**src/rtl/gaussian_pyramid_sequencer.sv**
```systemverilog
// gaussian_pyramid_sequencer: feeds one raster frame plus flush rows into the pyramid
// and tags, filters and counts the Gaussian outputs that belong to that frame.
module gaussian_pyramid_sequencer #(
    parameter int IMG_WIDTH     = 800,
    parameter int IMG_HEIGHT    = 600,
    parameter int KERNEL_RADIUS = 3
) (
    input  logic       iclk,
    input  logic       irst,
    input  logic       iFrameStart,
    input  logic [7:0] iPixel,
    input  logic       iPixel_valid,
    output logic       oPixel_ready,
    output logic [8:0] oImagePixelData,
    input  logic       iGaussValid,
    output logic       oOutKeep,
    output logic [9:0] oOutRow,
    output logic [9:0] oOutCol,
    output logic       oBusy,
    output logic       oFrameDone
);
    localparam int FLUSH_N = KERNEL_RADIUS * IMG_WIDTH;
    localparam int TOTAL   = IMG_WIDTH * IMG_HEIGHT;
    localparam int FW      = $clog2(FLUSH_N + 1);
    localparam int CW      = $clog2(TOTAL + 1);
    localparam logic [9:0]    LAST_COL   = 10'(IMG_WIDTH - 1);
    localparam logic [9:0]    LAST_ROW   = 10'(IMG_HEIGHT - 1);
    localparam logic [FW-1:0] FLUSH_LAST = FW'(FLUSH_N - 1);
    localparam logic [FW-1:0] FLUSH_END  = FW'(FLUSH_N);
    localparam logic [CW-1:0] TOTAL_C    = CW'(TOTAL);
    localparam logic [CW-1:0] TOTAL_LAST = CW'(TOTAL - 1);

    typedef enum logic [1:0] {IDLE, STREAM, FLUSH, DRAIN} stateType;

    stateType      state;
    logic [9:0]    inRow, inCol, outRow, outCol, heldRow, heldCol;
    logic [FW-1:0] flushCnt, discardCnt;
    logic [CW-1:0] outCount;
    logic          firstFrame, active, accept, discard, keep;

    // Leading outputs of a follow-on frame are the previous frame's flush rows.
    always_comb begin
        active  = state != IDLE;
        accept  = iPixel_valid && state == STREAM;
        discard = iGaussValid && active && !firstFrame && discardCnt != FLUSH_END;
        keep    = iGaussValid && active && !discard && outCount != TOTAL_C;
    end

    assign oPixel_ready = state == STREAM;
    assign oBusy        = active;
    assign oOutKeep     = keep;
    assign oOutRow      = keep ? outRow : heldRow;
    assign oOutCol      = keep ? outCol : heldCol;

    always_ff @(posedge iclk) begin
        if (irst) begin
            state           <= IDLE;
            inRow           <= '0;
            inCol           <= '0;
            outRow          <= '0;
            outCol          <= '0;
            heldRow         <= '0;
            heldCol         <= '0;
            flushCnt        <= '0;
            discardCnt      <= '0;
            outCount        <= '0;
            firstFrame      <= 1'b1;
            oImagePixelData <= '0;
            oFrameDone      <= 1'b0;
        end else begin
            oFrameDone <= 1'b0;
            case (state)
                IDLE: begin
                    oImagePixelData <= '0;
                    if (iFrameStart) begin
                        state      <= STREAM;
                        inRow      <= '0;
                        inCol      <= '0;
                        outRow     <= '0;
                        outCol     <= '0;
                        flushCnt   <= '0;
                        discardCnt <= '0;
                        outCount   <= '0;
                    end
                end
                STREAM: begin
                    oImagePixelData <= accept ? {1'b1, iPixel} : 9'h000;
                    if (accept) begin
                        if (inCol == LAST_COL) begin
                            inCol <= '0;
                            inRow <= inRow + 10'd1;
                            if (inRow == LAST_ROW) state <= FLUSH;
                        end else begin
                            inCol <= inCol + 10'd1;
                        end
                    end
                end
                FLUSH: begin
                    oImagePixelData <= 9'h100;
                    flushCnt        <= flushCnt + FW'(1);
                    if (flushCnt == FLUSH_LAST) state <= DRAIN;
                end
                DRAIN: begin
                    oImagePixelData <= '0;
                    if (outCount == TOTAL_C) state <= IDLE;
                end
            endcase
            if (discard) discardCnt <= discardCnt + FW'(1);
            if (keep) begin
                heldRow  <= outRow;
                heldCol  <= outCol;
                outCount <= outCount + CW'(1);
                if (outCol == LAST_COL) begin
                    outCol <= '0;
                    outRow <= outRow + 10'd1;
                end else begin
                    outCol <= outCol + 10'd1;
                end
                if (outCount == TOTAL_LAST) begin
                    oFrameDone <= 1'b1;
                    firstFrame <= 1'b0;
                end
            end
        end
    end
endmodule

```
**config.mk**
```make
export PLATFORM = ihp-sg13g2
export DESIGN_NAME = gaussian_pyramid_sequencer
export DESIGN_NICKNAME = d
export VERILOG_FILES = /design/src/rtl/gaussian_pyramid_sequencer.sv
export SDC_FILE = /design/constraint.sdc
export NUM_CORES = 1
export LEC_CHECK = 0
export BUFFER_PORTS_ARGS = -buffer_cell sg13g2_buf_2
export CAP_MARGIN = 20
export CORE_MARGIN = 20
export CORE_UTILIZATION = 66
export CTS_CLUSTER_SIZE = 4
export DETAILED_ROUTE_END_ITERATION = 10
export HOLD_SLACK_MARGIN = 0.1
export PLACE_DENSITY = 0.88
export SLEW_MARGIN = 40
export SYNTH_ARGS = -nofsm -noshare
export SYNTH_HDL_FRONTEND = slang
export SYNTH_SLANG_ARGS = --single-unit
```
**constraint.sdc**
```tcl
create_clock -name iclk -period 2.3 [get_ports iclk]
set_clock_uncertainty 0.2 [all_clocks]
set_input_delay 0.115 -clock iclk [delete_from_list [all_inputs] [get_ports iclk]]
set_output_delay 0.115 -clock iclk [all_outputs]
set_load 0.02 [all_outputs]
```
## After elaboration in Yosys (flattened, before gate mapping)

Cells that the tools add are included.

| storage, ports and cells | value |
|---|---|
| word-level logic and storage cells | 96 |
| input port bits | 13 |
| flip-flop bits (word level) | 116 |

| operators by class | value |
|---|---|
| muxes and demuxes | 33 |
| equal/unequal tests | 17 |
| $add $sub $neg | 7 |
| reductions and logical operators | 25 |
| bitwise logic cells | 1 |

Operators with widths:

| kind | count |
|---|---|
| 10-bit two-way mux | 14 |
| 19-bit two-way mux | 3 |
| 10-bit by 1-bit adder with 10-bit output (second input constant) | 4 |
| 10-bit one-hot mux with 2 select lines | 2 |
| 19-bit equality test (second input constant) | 2 |
| 12-bit two-way mux | 3 |
| 10-bit equality test (second input constant) | 3 |
| 9-bit one-hot mux with 3 select lines | 1 |
| 12-bit by 1-bit adder with 12-bit output (second input constant) | 2 |
| 12-bit one-hot mux with 2 select lines | 1 |
| 19-bit by 1-bit adder with 19-bit output (second input constant) | 1 |
| 19-bit != test (second input constant) | 1 |
| 2-bit nonzero test | 7 |
| 12-bit equality test (second input constant) | 1 |
| 2-bit two-way mux | 6 |
| 12-bit != test (second input constant) | 1 |
| 9-bit two-way mux | 1 |
| 2-bit one-hot mux with 4 select lines | 1 |
| 2-bit AND reduction | 4 |
| 1-bit logical AND | 6 |
| 2-bit by 1-bit != test with 1-bit output (second input constant) | 3 |
| 2-bit != test (second input constant) | 3 |
| 6-bit AND reduction | 1 |
| 2-bit equality test (second input constant) | 2 |
| other kinds (8) | 10 |

## Logic depth before layout (Yosys ltp)

Gate-level depths: netlist of run 1.

| depth | value |
|---|---|
| depth after elaboration | 9 |
| mapped depth | 9 |
| gate-level depth less buffers | 7 |

## Least setup slack after synthesis of run 1

OpenSTA, ideal clock, no wires.

| timing | value |
|---|---|
| kind | register -> register |
| start | register outCol[1] |
| end | register outRow[8] |
| arrival | 1.109 ns |
| cell stages (with the launch flop) | 8 |
| path buffers | 2 |
| slack | 0.869 ns |
| library setup time | 0.122 ns |
| cell sequence | dfrbpq_1 -> buf_8 -> and3_2 -> and2_1 -> buf_8 -> nand4_1 -> nor4_1 -> mux2_1 |

| on the way | value |
|---|---|
| longest elaborated chain between the ends | 3 |

Ends and longest elaborated chain:

| element | line | RTL |
|---|---|---|
| from (decl) | 36 | `logic [9:0] inRow, inCol, outRow, outCol, heldRow, heldCol;` |
| from (signal assigned) | 117 | `outCol <= outCol + 10'd1;` |
| 10-bit equality test | 113 | `if (outCol == LAST_COL) begin` |
| 10-bit two-way mux | 113 |  |
| 10-bit two-way mux | 109 | `if (keep) begin` |
| to (signal assigned) | 115 | `outRow <= outRow + 10'd1;` |
| to (decl) | 36 |  |

Every way passes these cells.
A chain may end at the register's enable or synchronous reset.

## Worst setup path after layout of run 1

| timing | value |
|---|---|
| start | register discardCnt[1] |
| end | output oOutRow[6] |

| on the way | value |
|---|---|
| longest elaborated chain between the ends | 6 |

Ends and longest elaborated chain:

| element | line | RTL |
|---|---|---|
| from (decl) | 37 | `logic [FW-1:0] flushCnt, discardCnt;` |
| from (signal assigned) | 108 | `if (discard) discardCnt <= discardCnt + FW'(1);` |
| 12-bit != test | 45 | `discard = iGaussValid && active && !firstFrame && discardCnt != FLUSH_END;` |
| 1-bit logical AND | 45 |  |
| 1-bit logical NOT | 46 | `keep = iGaussValid && active && !discard && outCount != TOTAL_C;` |
| 1-bit logical AND (2 in a row) | 46 |  |
| 10-bit two-way mux | -- |  |
| to (decl) | 17 | `output logic [9:0] oOutRow,` |

Every way passes these cells.

==> results.sh, run 1 <==
export IMPL_status="finished, violations left"
export IMPL_violations="max-fanout violations"
export IMPL_drt_initial_drc_count=603
export IMPL_max_freq_ghz=0.455
export IMPL_drcViolationCount=0
export IMPL_syn_inst=781
export IMPL_clockRootBuffer="buf_4"
export IMPL_grt_overflow_total=0
export IMPL_synth_top_area_cell="dfrbpq_1"
export IMPL_detailed_place_hpwl_um=17100
export IMPL_yosysUniqueCellTypes=37
export IMPL_first_pass_iters=5
export IMPL_die_h_um=177
export IMPL_clkLatencyLatePin_ps=430
export IMPL_drt_wl_total_um=27600
export IMPL_hp_start="discardCnt[5]"
export IMPL_antenna_found_initial=0
export IMPL_grt_max_degree=17
export IMPL_n_fill_cell=644
export IMPL_ys_ff_latch=116
export IMPL_endpoint_kind="output pin"
export IMPL_clock_path_buffers=3
export IMPL_synthTopCellsByArea="dfrbpq_1 46%, mux2_1 4.7%, nor2_1 4.5%"
export IMPL_cts_tree="done"
export IMPL_postSynthAreaPerCell_um2=15.9
export IMPL_io_pins=46
export IMPL_synth_most_common_cell="dfrbpq_1"
export IMPL_wl_per_cell_um=26.4
export IMPL_cts_buffers_inserted=49
export IMPL_dieArea_um2=31400
export IMPL_drv_fanout=1
export IMPL_std_cell_rows=35
export IMPL_max_vdd_ir_drop_mv=7.87
export IMPL_cp_arrival_ps=1880
export IMPL_dp_cells=951
export IMPL_cp_start_kind="register"
export IMPL_seqCellArea_um2=5680
export IMPL_nWellTaps=0
export IMPL_hold_end="discardCnt[5]"
export IMPL_nets=1049
export IMPL_path_max_fanout=8
export IMPL_synth_common_cells="116 x dfrbpq_1, 77 x nor2_1, 73 x nand2_1, 56 x nand3_1, 48 x a21oi_1"
export IMPL_grtUsageTotal=0.119
export IMPL_reg2reg_to="inRow[8]"
export IMPL_yosys_area_top_type_share=0.458
export IMPL_fin_crit_ps=2200
export IMPL_path_class="reg2out"
export IMPL_grt_pass1_vias=6470
export IMPL_drive_gt1_frac=0.119
export IMPL_r2r_slack_ps=340
export IMPL_htreeDepth=5
export IMPL_ys_warnings_count=1
export IMPL_ys_seq_area_frac=0.458
export IMPL_tightest_slew_ps=402
export IMPL_ant_nets=0
export IMPL_detail_route_vias_per_cell=6.62
export IMPL_die_x_um=177
export IMPL_drv_cap=0
export IMPL_synth_main_ff_cell="dfrbpq_1"
export IMPL_syn_to_final_growth_pct=20.0
export IMPL_antennaDiodeCount=0
export IMPL_clock_sinks=116
export IMPL_clkTransAtPathRegs_ps=40
export IMPL_reg2reg_depth=5
export IMPL_finalHoldWorstSlack_ps=112
export IMPL_coreArea_um2=18100
export IMPL_portBuffers=45
export IMPL_hold_violations=0
export IMPL_fin_crit_sh=0.956
export IMPL_grt_pass1_wl_um=43500
export IMPL_hold_path_depth=1
export IMPL_multiInputGateArea_um2=5830
export IMPL_vias=6929
export IMPL_p_per_area_nw_per_um2=314
export IMPL_hold_class="reg2reg"
export IMPL_syn_area_um2=12400
export IMPL_drv_slew=0
export IMPL_globalplace_congestion=0.507
export IMPL_setup_violations_final=0
export IMPL_maxSlewHeadroom=0.839
export IMPL_final_cells=1046
export IMPL_r2r_start="inRow[0]"
export IMPL_initial_core_util=0.686
export IMPL_cp_required_ps=1990
export IMPL_power_mw=4.67
export IMPL_p_leak_nw=304
## per-stage QoR
stage                      util  setup WS [ps]  TNS (ps)  cell area [um2]
after detailed placement  0.741            442         0            13400
after global routing      0.823          -9.63     -13.0            14900
final                     0.823            101         0            14900
after CTS                 0.819           12.6         0            14800
after global placement    0.741            557         0            13400
after floorplan               -            869         0            13200
## worst max-delay path: stages (launching register included)
cell,delay (ps)
dfrbpq_1,230
nor4_2,190
nor2b_2,170
a21o_1,220
buf_1,180
buf_2,160
nand3_1,140
nand2_1,60
buf_2,100
## timing repair
item	in CTS	in global routing
gates resized for setup	3	10
hold buffers	30	0
hold endpoints to repair	78	0
pin swaps	1	3
setup buffers	0	4
setup endpoints to repair	7	20
## logic make-up (layout without fill, tap and decap cells)
logic type,Yosys count,after routing,share of synthesized area
AO/OA/AOI/OAI,123,123,0.101
XOR/XNOR,11,11,0.0129
buffers and inverters,88,238,0.0728
flip-flops,116,116,0.458
multiplexers,32,32,0.0468
other,1,116,0.000585
AND/OR/NAND/NOR,410,410,0.308
## sequential cells by signal, indices dropped and copies added (netlist names)
signal	flops
outRow	10
flushCnt	12
oFrameDone	1
outCol	10
inRow	10
state	2
heldCol	10
outCount	19
discardCnt	12
oImagePixelData	9
heldRow	10
firstFrame	1
inCol	10
## worst max-delay path by stage
stage / depth (start not counted) / endpoint / startpoint
finish: 8 / oOutRow[6] / discardCnt[1]
global route: 8 / oOutCol[4] / state[1]
CTS: 8 / oOutRow[6] / outCount[0]
detailed placement: 8 / oOutCol[4] / outCount[0]
global placement: 8 / oOutCol[0] / outCount[0]
floorplan: 7 / outRow[8] / outCol[1]
## metal layers
metal / GRT usage / routed length, um
Metal3: 0.145 / 9870
Metal2: 0.344 / 14700
Metal4: 0.0124 / 2900
Metal5: 0 / 55
## area by class of cell
type,instances,area share
Clock buffer,49,0.0575
Clock inverter,12,0.00439
Inverter,26,0.00950
Multi-Input combinational cell,576,0.391
Sequential cell,116,0.382
Tie cell,116,0.0565
Timing Repair Buffer,151,0.0992
## power by group
part	total (mW)	internal, mW	switching [mW]
Sequential	2.74	2.73	0.00587
Clock	1.73	1.05	0.681
Combinational	0.206	0.0655	0.140
## placed cells by master, fill, tap and decap left out, types with 34 or more instances in the layout
| cell | Yosys | layout |
|---|---|---|
| a21oi_1 | 48 | 48 |
| and2_1 | 41 | 41 |
| buf_1 | 20 | 64 |
| buf_2 | 17 | 56 |
| buf_4 | 14 | 34 |
| dfrbpq_1 | 116 | 116 |
| inv_1 | 26 | 38 |
| nand2_1 | 73 | 73 |
| nand3_1 | 56 | 56 |
| nor2_1 | 77 | 77 |
| o21ai_1 | 45 | 45 |
| tiehi | 1 | 116 |
(Power assumes the default switching activity.)
==> run 2, diff against run 1 <==
==> constraint.sdc (replaced) <==
create_clock -name iclk -period 2.3 [get_ports iclk]
set_clock_uncertainty 0.2 [all_clocks]
set_input_delay 0.46 -clock iclk [delete_from_list [all_inputs] [get_ports iclk]]
set_output_delay 0.46 -clock iclk [all_outputs]
set_load 0.02 [all_outputs]
==> results.sh, run 2 (synthesis gave the netlist of run 1 again) <==
export IMPL_cts_buffers_inserted=49
export IMPL_syn_to_final_growth_pct=18.8
export IMPL_violations="max-fanout violations, negative setup slack"
export IMPL_htreeDepth=5
export IMPL_status="finished, violations left"
export IMPL_io_pins=46
export IMPL_endpoint_kind="output pin"
export IMPL_drt_initial_drc_count=439
export IMPL_switching_power_mw=0.807
export IMPL_p_leak_nw=311
export IMPL_drcViolationCount=0
export IMPL_dr_wl_metal4_um=2340
export IMPL_power_frac_seq=0.590
export IMPL_p_sw_frac=0.174
export IMPL_regMostFlops="outCount"
export IMPL_drv_fanout=1
export IMPL_rsz0062_at_grt="yes"
export IMPL_place_ws_ps=121
export IMPL_reg_largest_list="outCount: 19 flops, discardCnt: 12 flops, flushCnt: 12 flops"
export IMPL_vias=6596
export IMPL_clock_path_buffers=3
export IMPL_clockPowerShare=0.370
export IMPL_dieArea_um2=31400
export IMPL_portBuffers=45
export IMPL_clock_sinks=116
export IMPL_cp_required_ps=1640
export IMPL_grt_max_degree=17
export IMPL_tightest_slew_ps=361
export IMPL_antennaDiodeCount=0
export IMPL_final_area_um2=14700
export IMPL_cp_cell_sequence="or4_1 -> nor3_2 -> and4_2 -> buf_8 -> buf_1 -> o21ai_1 -> nand2_2 -> buf_2"
export IMPL_first_pass_iters=5
export IMPL_nets=1046
export IMPL_fin_crit_ps=2330
export IMPL_p_per_area_nw_per_um2=315
export IMPL_antenna_found_initial=0
export IMPL_wl_metal2_um=13500
export IMPL_cp_top_family="simple AND/OR/NAND/NOR gates"
export IMPL_clkTransAtPathRegs_ps=40
export IMPL_power_internal_mw=3.83
export IMPL_setup_slack_ps=-28.7
export IMPL_hold_class="reg2reg"
export IMPL_maxSlewHeadroom=0.856
export IMPL_max_vdd_ir_drop_mv=9.33
export IMPL_grtUsageTotal=0.108
export IMPL_globalplace_congestion=0.507
export IMPL_setup_violations_final=3
export IMPL_nWellTaps=0
export IMPL_clockRootBuffer="buf_4"
export IMPL_std_cell_rows=35
export IMPL_final_common_cell="tiehi"
export IMPL_initial_core_util=0.686
export IMPL_grt_pass1_wl_um=40100
export IMPL_detailed_place_hpwl_um=17100
export IMPL_max_freq_ghz=0.429
export IMPL_path_buf_inv=3
export IMPL_die_x_um=177
export IMPL_cts_tree="done"
export IMPL_largest_register_ffs=19
export IMPL_critical_path_max_stage_delay_ps=230
export IMPL_path_class="reg2out"
export IMPL_final_cell_mix="116 x tiehi, 112 x dfrbpq_1, 84 x buf_1, 77 x nor2_1, 72 x nand2_1"
export IMPL_pwr_share_comb=0.040
export IMPL_ant_nets=0
export IMPL_drt_wl_total_um=25200
export IMPL_path_max_fanout=5
export IMPL_hold_violations=0
export IMPL_clkLatencyLatePin_ps=430
export IMPL_cp_start_kind="register"
export IMPL_coreArea_um2=18100
export IMPL_drv_cap=0
export IMPL_place_area_um2=13400
export IMPL_detail_route_vias_per_cell=6.32
export IMPL_drive_gt1_frac=0.125
export IMPL_cp_slowest_cell="or4_1"
export IMPL_wl_metal3_um=9400
export IMPL_fin_crit_sh=1.01
export IMPL_grt_pass1_vias=6300
export IMPL_cp_arrival_ps=1670
export IMPL_die_h_um=177
export IMPL_drv_slew=0
export IMPL_grt_overflow_total=0
export IMPL_wl_per_cell_um=24.2
## run 2: timing repair
action,in CTS,in global routing
pin swaps,11,23
hold endpoints to repair,8,0
endpoints found under the setup margin,21,20
resized for setup,15,7
setup buffers,9,16
hold buffers,8,0
## run 2: per-stage QoR
stage               total power, mW  hold WS, ps   util  cells  TNS, ps
global route                   4.76          119  0.815   1043    -1510
floorplan                      2.89         72.6      -    896        0
CTS                            4.62          107  0.806   1027        0
global placement               2.92         83.4  0.742    949        0
finish                         4.64          103  0.815   1043    -40.4
detailed placement             2.93         96.3  0.742    949        0
## run 2: final timing paths
check / slack [ps] / depth (start not counted) / start / end
worst min register to register: 100 / 1 / discardCnt[5] / discardCnt[5]
worst max register to register: 300 / 9 / state[1] / outCol[1]
worst min-delay path: 100 / 1 / discardCnt[5] / discardCnt[5]
worst max-delay path: -30 / 8 / outCount[4] / oOutCol[5]
## run 2: routing by layer
metal   global-route usage  vias to the layer above  share of wire
Metal5                   0                        -        0.00087
Metal4             0.00714                        3          0.093
Metal3               0.144                      388           0.37
Metal2               0.300                     2972           0.53
Metal1                   -                     3233              -
## run 2: worst reg2reg max path: stages (launching register included)
cell	delay, ps
dfrbpq_1	220
o21ai_1	220
nor2_1	100
a21oi_2	140
buf_1	170
buf_1	180
buf_1	200
buf_1	200
nor4_1	90
or3_1	160
## run 2: power by group through the flow
stage                     Sequential [mW]  Clock [mW]  Combinational, mW
final                                2.74        1.72              0.185
after detailed placement             2.77           0              0.162
after floorplan                      2.77           0              0.126
after global routing                 2.74        1.82              0.204
after CTS                            2.74        1.71              0.175
after global placement               2.77           0              0.156
## run 2: area by class of cell
cell class	count	area, um2
multi-input combinational	576	5830
inverter	26	142
clock buffer	49	856
clock inverter	12	65.3
timing repair buffer	148	1310
sequential	116	5690
fill	648	3360
tie	116	842
==> run 3, diff against run 2 <==
Settings changed: TNS_END_PERCENT set to 30.
Clock period 2.3 ns to 2.97 ns, I/O delays scaled along.
==> results.sh, run 3 (synthesis gave the netlist of run 1 again) <==
export IMPL_cp_arrival_ps=2040
export IMPL_clock_sinks=116
export IMPL_r2r_slack_ps=910
export IMPL_die_h_um=177
export IMPL_grt_pass1_vias=6309
export IMPL_status="finished, violations left"
export IMPL_clockRootBuffer="buf_4"
export IMPL_violations="max-fanout violations"
export IMPL_hp_start="inCol[6]"
export IMPL_drt_initial_drc_count=487
export IMPL_dieArea_um2=31400
export IMPL_drv_cap=0
export IMPL_cp_required_ps=2180
export IMPL_ant_nets=0
export IMPL_cts_resized=0
export IMPL_grt_overflow_total=0
export IMPL_tightest_slew_ps=391
export IMPL_portBuffers=45
export IMPL_grt_pass1_wl_um=39700
export IMPL_final_cell_mix="116 x dfrbpq_1, 116 x tiehi, 77 x nor2_1, 73 x nand2_1, 70 x buf_1"
export IMPL_hold_end="inCol[6]"
export IMPL_nets=1022
export IMPL_largest_register_ffs=19
export IMPL_max_vdd_ir_drop_mv=4.30
export IMPL_clkTransAtPathRegs_ps=30
export IMPL_io_pins=46
export IMPL_r2r_start="discardCnt[1]"
export IMPL_setup_slack_ps=132
export IMPL_maxSlewHeadroom=0.844
export IMPL_tns_ps=0
export IMPL_clock_path_buffers=3
export IMPL_detailed_place_hpwl_um=16900
export IMPL_regMostFlops="outCount"
export IMPL_reg2reg_to="outCount[14]"
export IMPL_clkLatencyLatePin_ps=430
export IMPL_setup_violations_final=0
export IMPL_detail_route_vias_per_cell=6.43
export IMPL_drv_slew=0
export IMPL_first_pass_iters=4
export IMPL_hold_path_depth=2
export IMPL_initial_core_util=0.686
export IMPL_grt_max_degree=17
export IMPL_max_freq_ghz=0.352
export IMPL_antennaDiodeCount=0
export IMPL_globalplace_congestion=0.507
export IMPL_p_per_area_nw_per_um2=248
export IMPL_path_class="reg2out"
export IMPL_path_max_fanout=8
export IMPL_nWellTaps=0
export IMPL_fin_crit_ps=2840
export IMPL_drcViolationCount=0
export IMPL_hold_violations=0
export IMPL_reg2reg_depth=8
export IMPL_fin_util=0.799
export IMPL_place_ws_ps=510
export IMPL_vias=6555
export IMPL_hold_class="reg2reg"
export IMPL_endpoint_kind="output pin"
export IMPL_grtUsageTotal=0.107
export IMPL_drv_fanout=1
export IMPL_cts_buffers_inserted=49
export IMPL_fin_crit_sh=0.955
export IMPL_cp_start_kind="register"
export IMPL_htreeDepth=5
export IMPL_syn_to_final_growth_pct=16.5
export IMPL_rsz0062_at_grt="no"
export IMPL_drt_wl_total_um=24800
export IMPL_antenna_found_initial=0
export IMPL_power_mw=3.58
export IMPL_p_leak_nw=315
export IMPL_die_x_um=177
export IMPL_coreArea_um2=18100
export IMPL_wl_per_cell_um=24.3
export IMPL_drive_gt1_frac=0.109
export IMPL_cts_tree="done"
export IMPL_reg_largest_list="outCount: 19 flops, discardCnt: 12 flops, flushCnt: 12 flops"
export IMPL_std_cell_rows=35
[run 3: cell count changes in the layout (fill, tap and decap cells not counted), moves of 2 or more]
cell      previous run  this run
and4_1               5         7
dfrbpq_2             4         0
buf_4               37        33
buf_1               84        70
and4_2               2         0
dfrbpq_1           112       116
buf_8               19        16
buf_2               49        46
[run 3: timing repair]
item                       in CTS  in global routing
hold endpoints to repair        6                  2
setup buffers                   0                  2
setup endpoints to repair       0                  9
hold buffers                    6                  2
[run 3: metal layers]
metal   global-route usage  vias to the layer above  routed length [um]
Metal1                   -                     3187                   -
Metal2               0.296                     2958               13300
Metal3               0.141                      407                9210
Metal4             0.00947                        3                2270
Metal5                   0                        -                  11
[run 3: worst max path at each step]
| stage | from | endpoint | slack [ps] | depth (start not counted) |
|---|---|---|---|---|
| after global placement | iGaussValid | oOutCol[0] | 590 | 8 |
| after global routing | outCount[0] | oOutRow[2] | 40 | 8 |
| final | outCount[12] | oOutRow[6] | 130 | 8 |
| after CTS | outCount[12] | oOutRow[1] | 120 | 8 |
| after detailed placement | iGaussValid | oOutRow[1] | 510 | 8 |
| after floorplan | iGaussValid | oOutCol[7] | 850 | 7 |
[run 3: worst max-delay path: stages, from the launching register on]
cell and delay [ps]:
dfrbpq_1 190, inv_1 80, nor4_1 300, and4_1 370, buf_2 190, buf_1 200, o21ai_1 140, nand2_1 70
buf_2 110
[run 3: final cells by class]
class,count,area [um2]
multi-input combinational,576,5810
sequential,116,5680
fill,702,3640
timing repair buffer,124,1060
clock buffer,49,856
tie,116,842
inverter,26,142
clock inverter,12,65.3
[run 3: stage by stage]
step | instances | area [um2] | hold slack (ps)
finish | 1019 | 14500 | 98.7
floorplan | 896 | 13200 | 72.6
detailed placement | 948 | 13400 | 91.9
global route | 1019 | 14500 | 121
global placement | 948 | 13400 | 86.9
CTS | 1015 | 14400 | 101
[run 3: power breakdown]
| group | internal, mW | total, mW | switching [mW] |
|---|---|---|---|
| registers | 2.12 | 2.12 | 0.00430 |
| clock network | 0.811 | 1.32 | 0.508 |
| logic | 0.0380 | 0.140 | 0.102 |
| total | 2.97 | 3.58 | 0.614 |
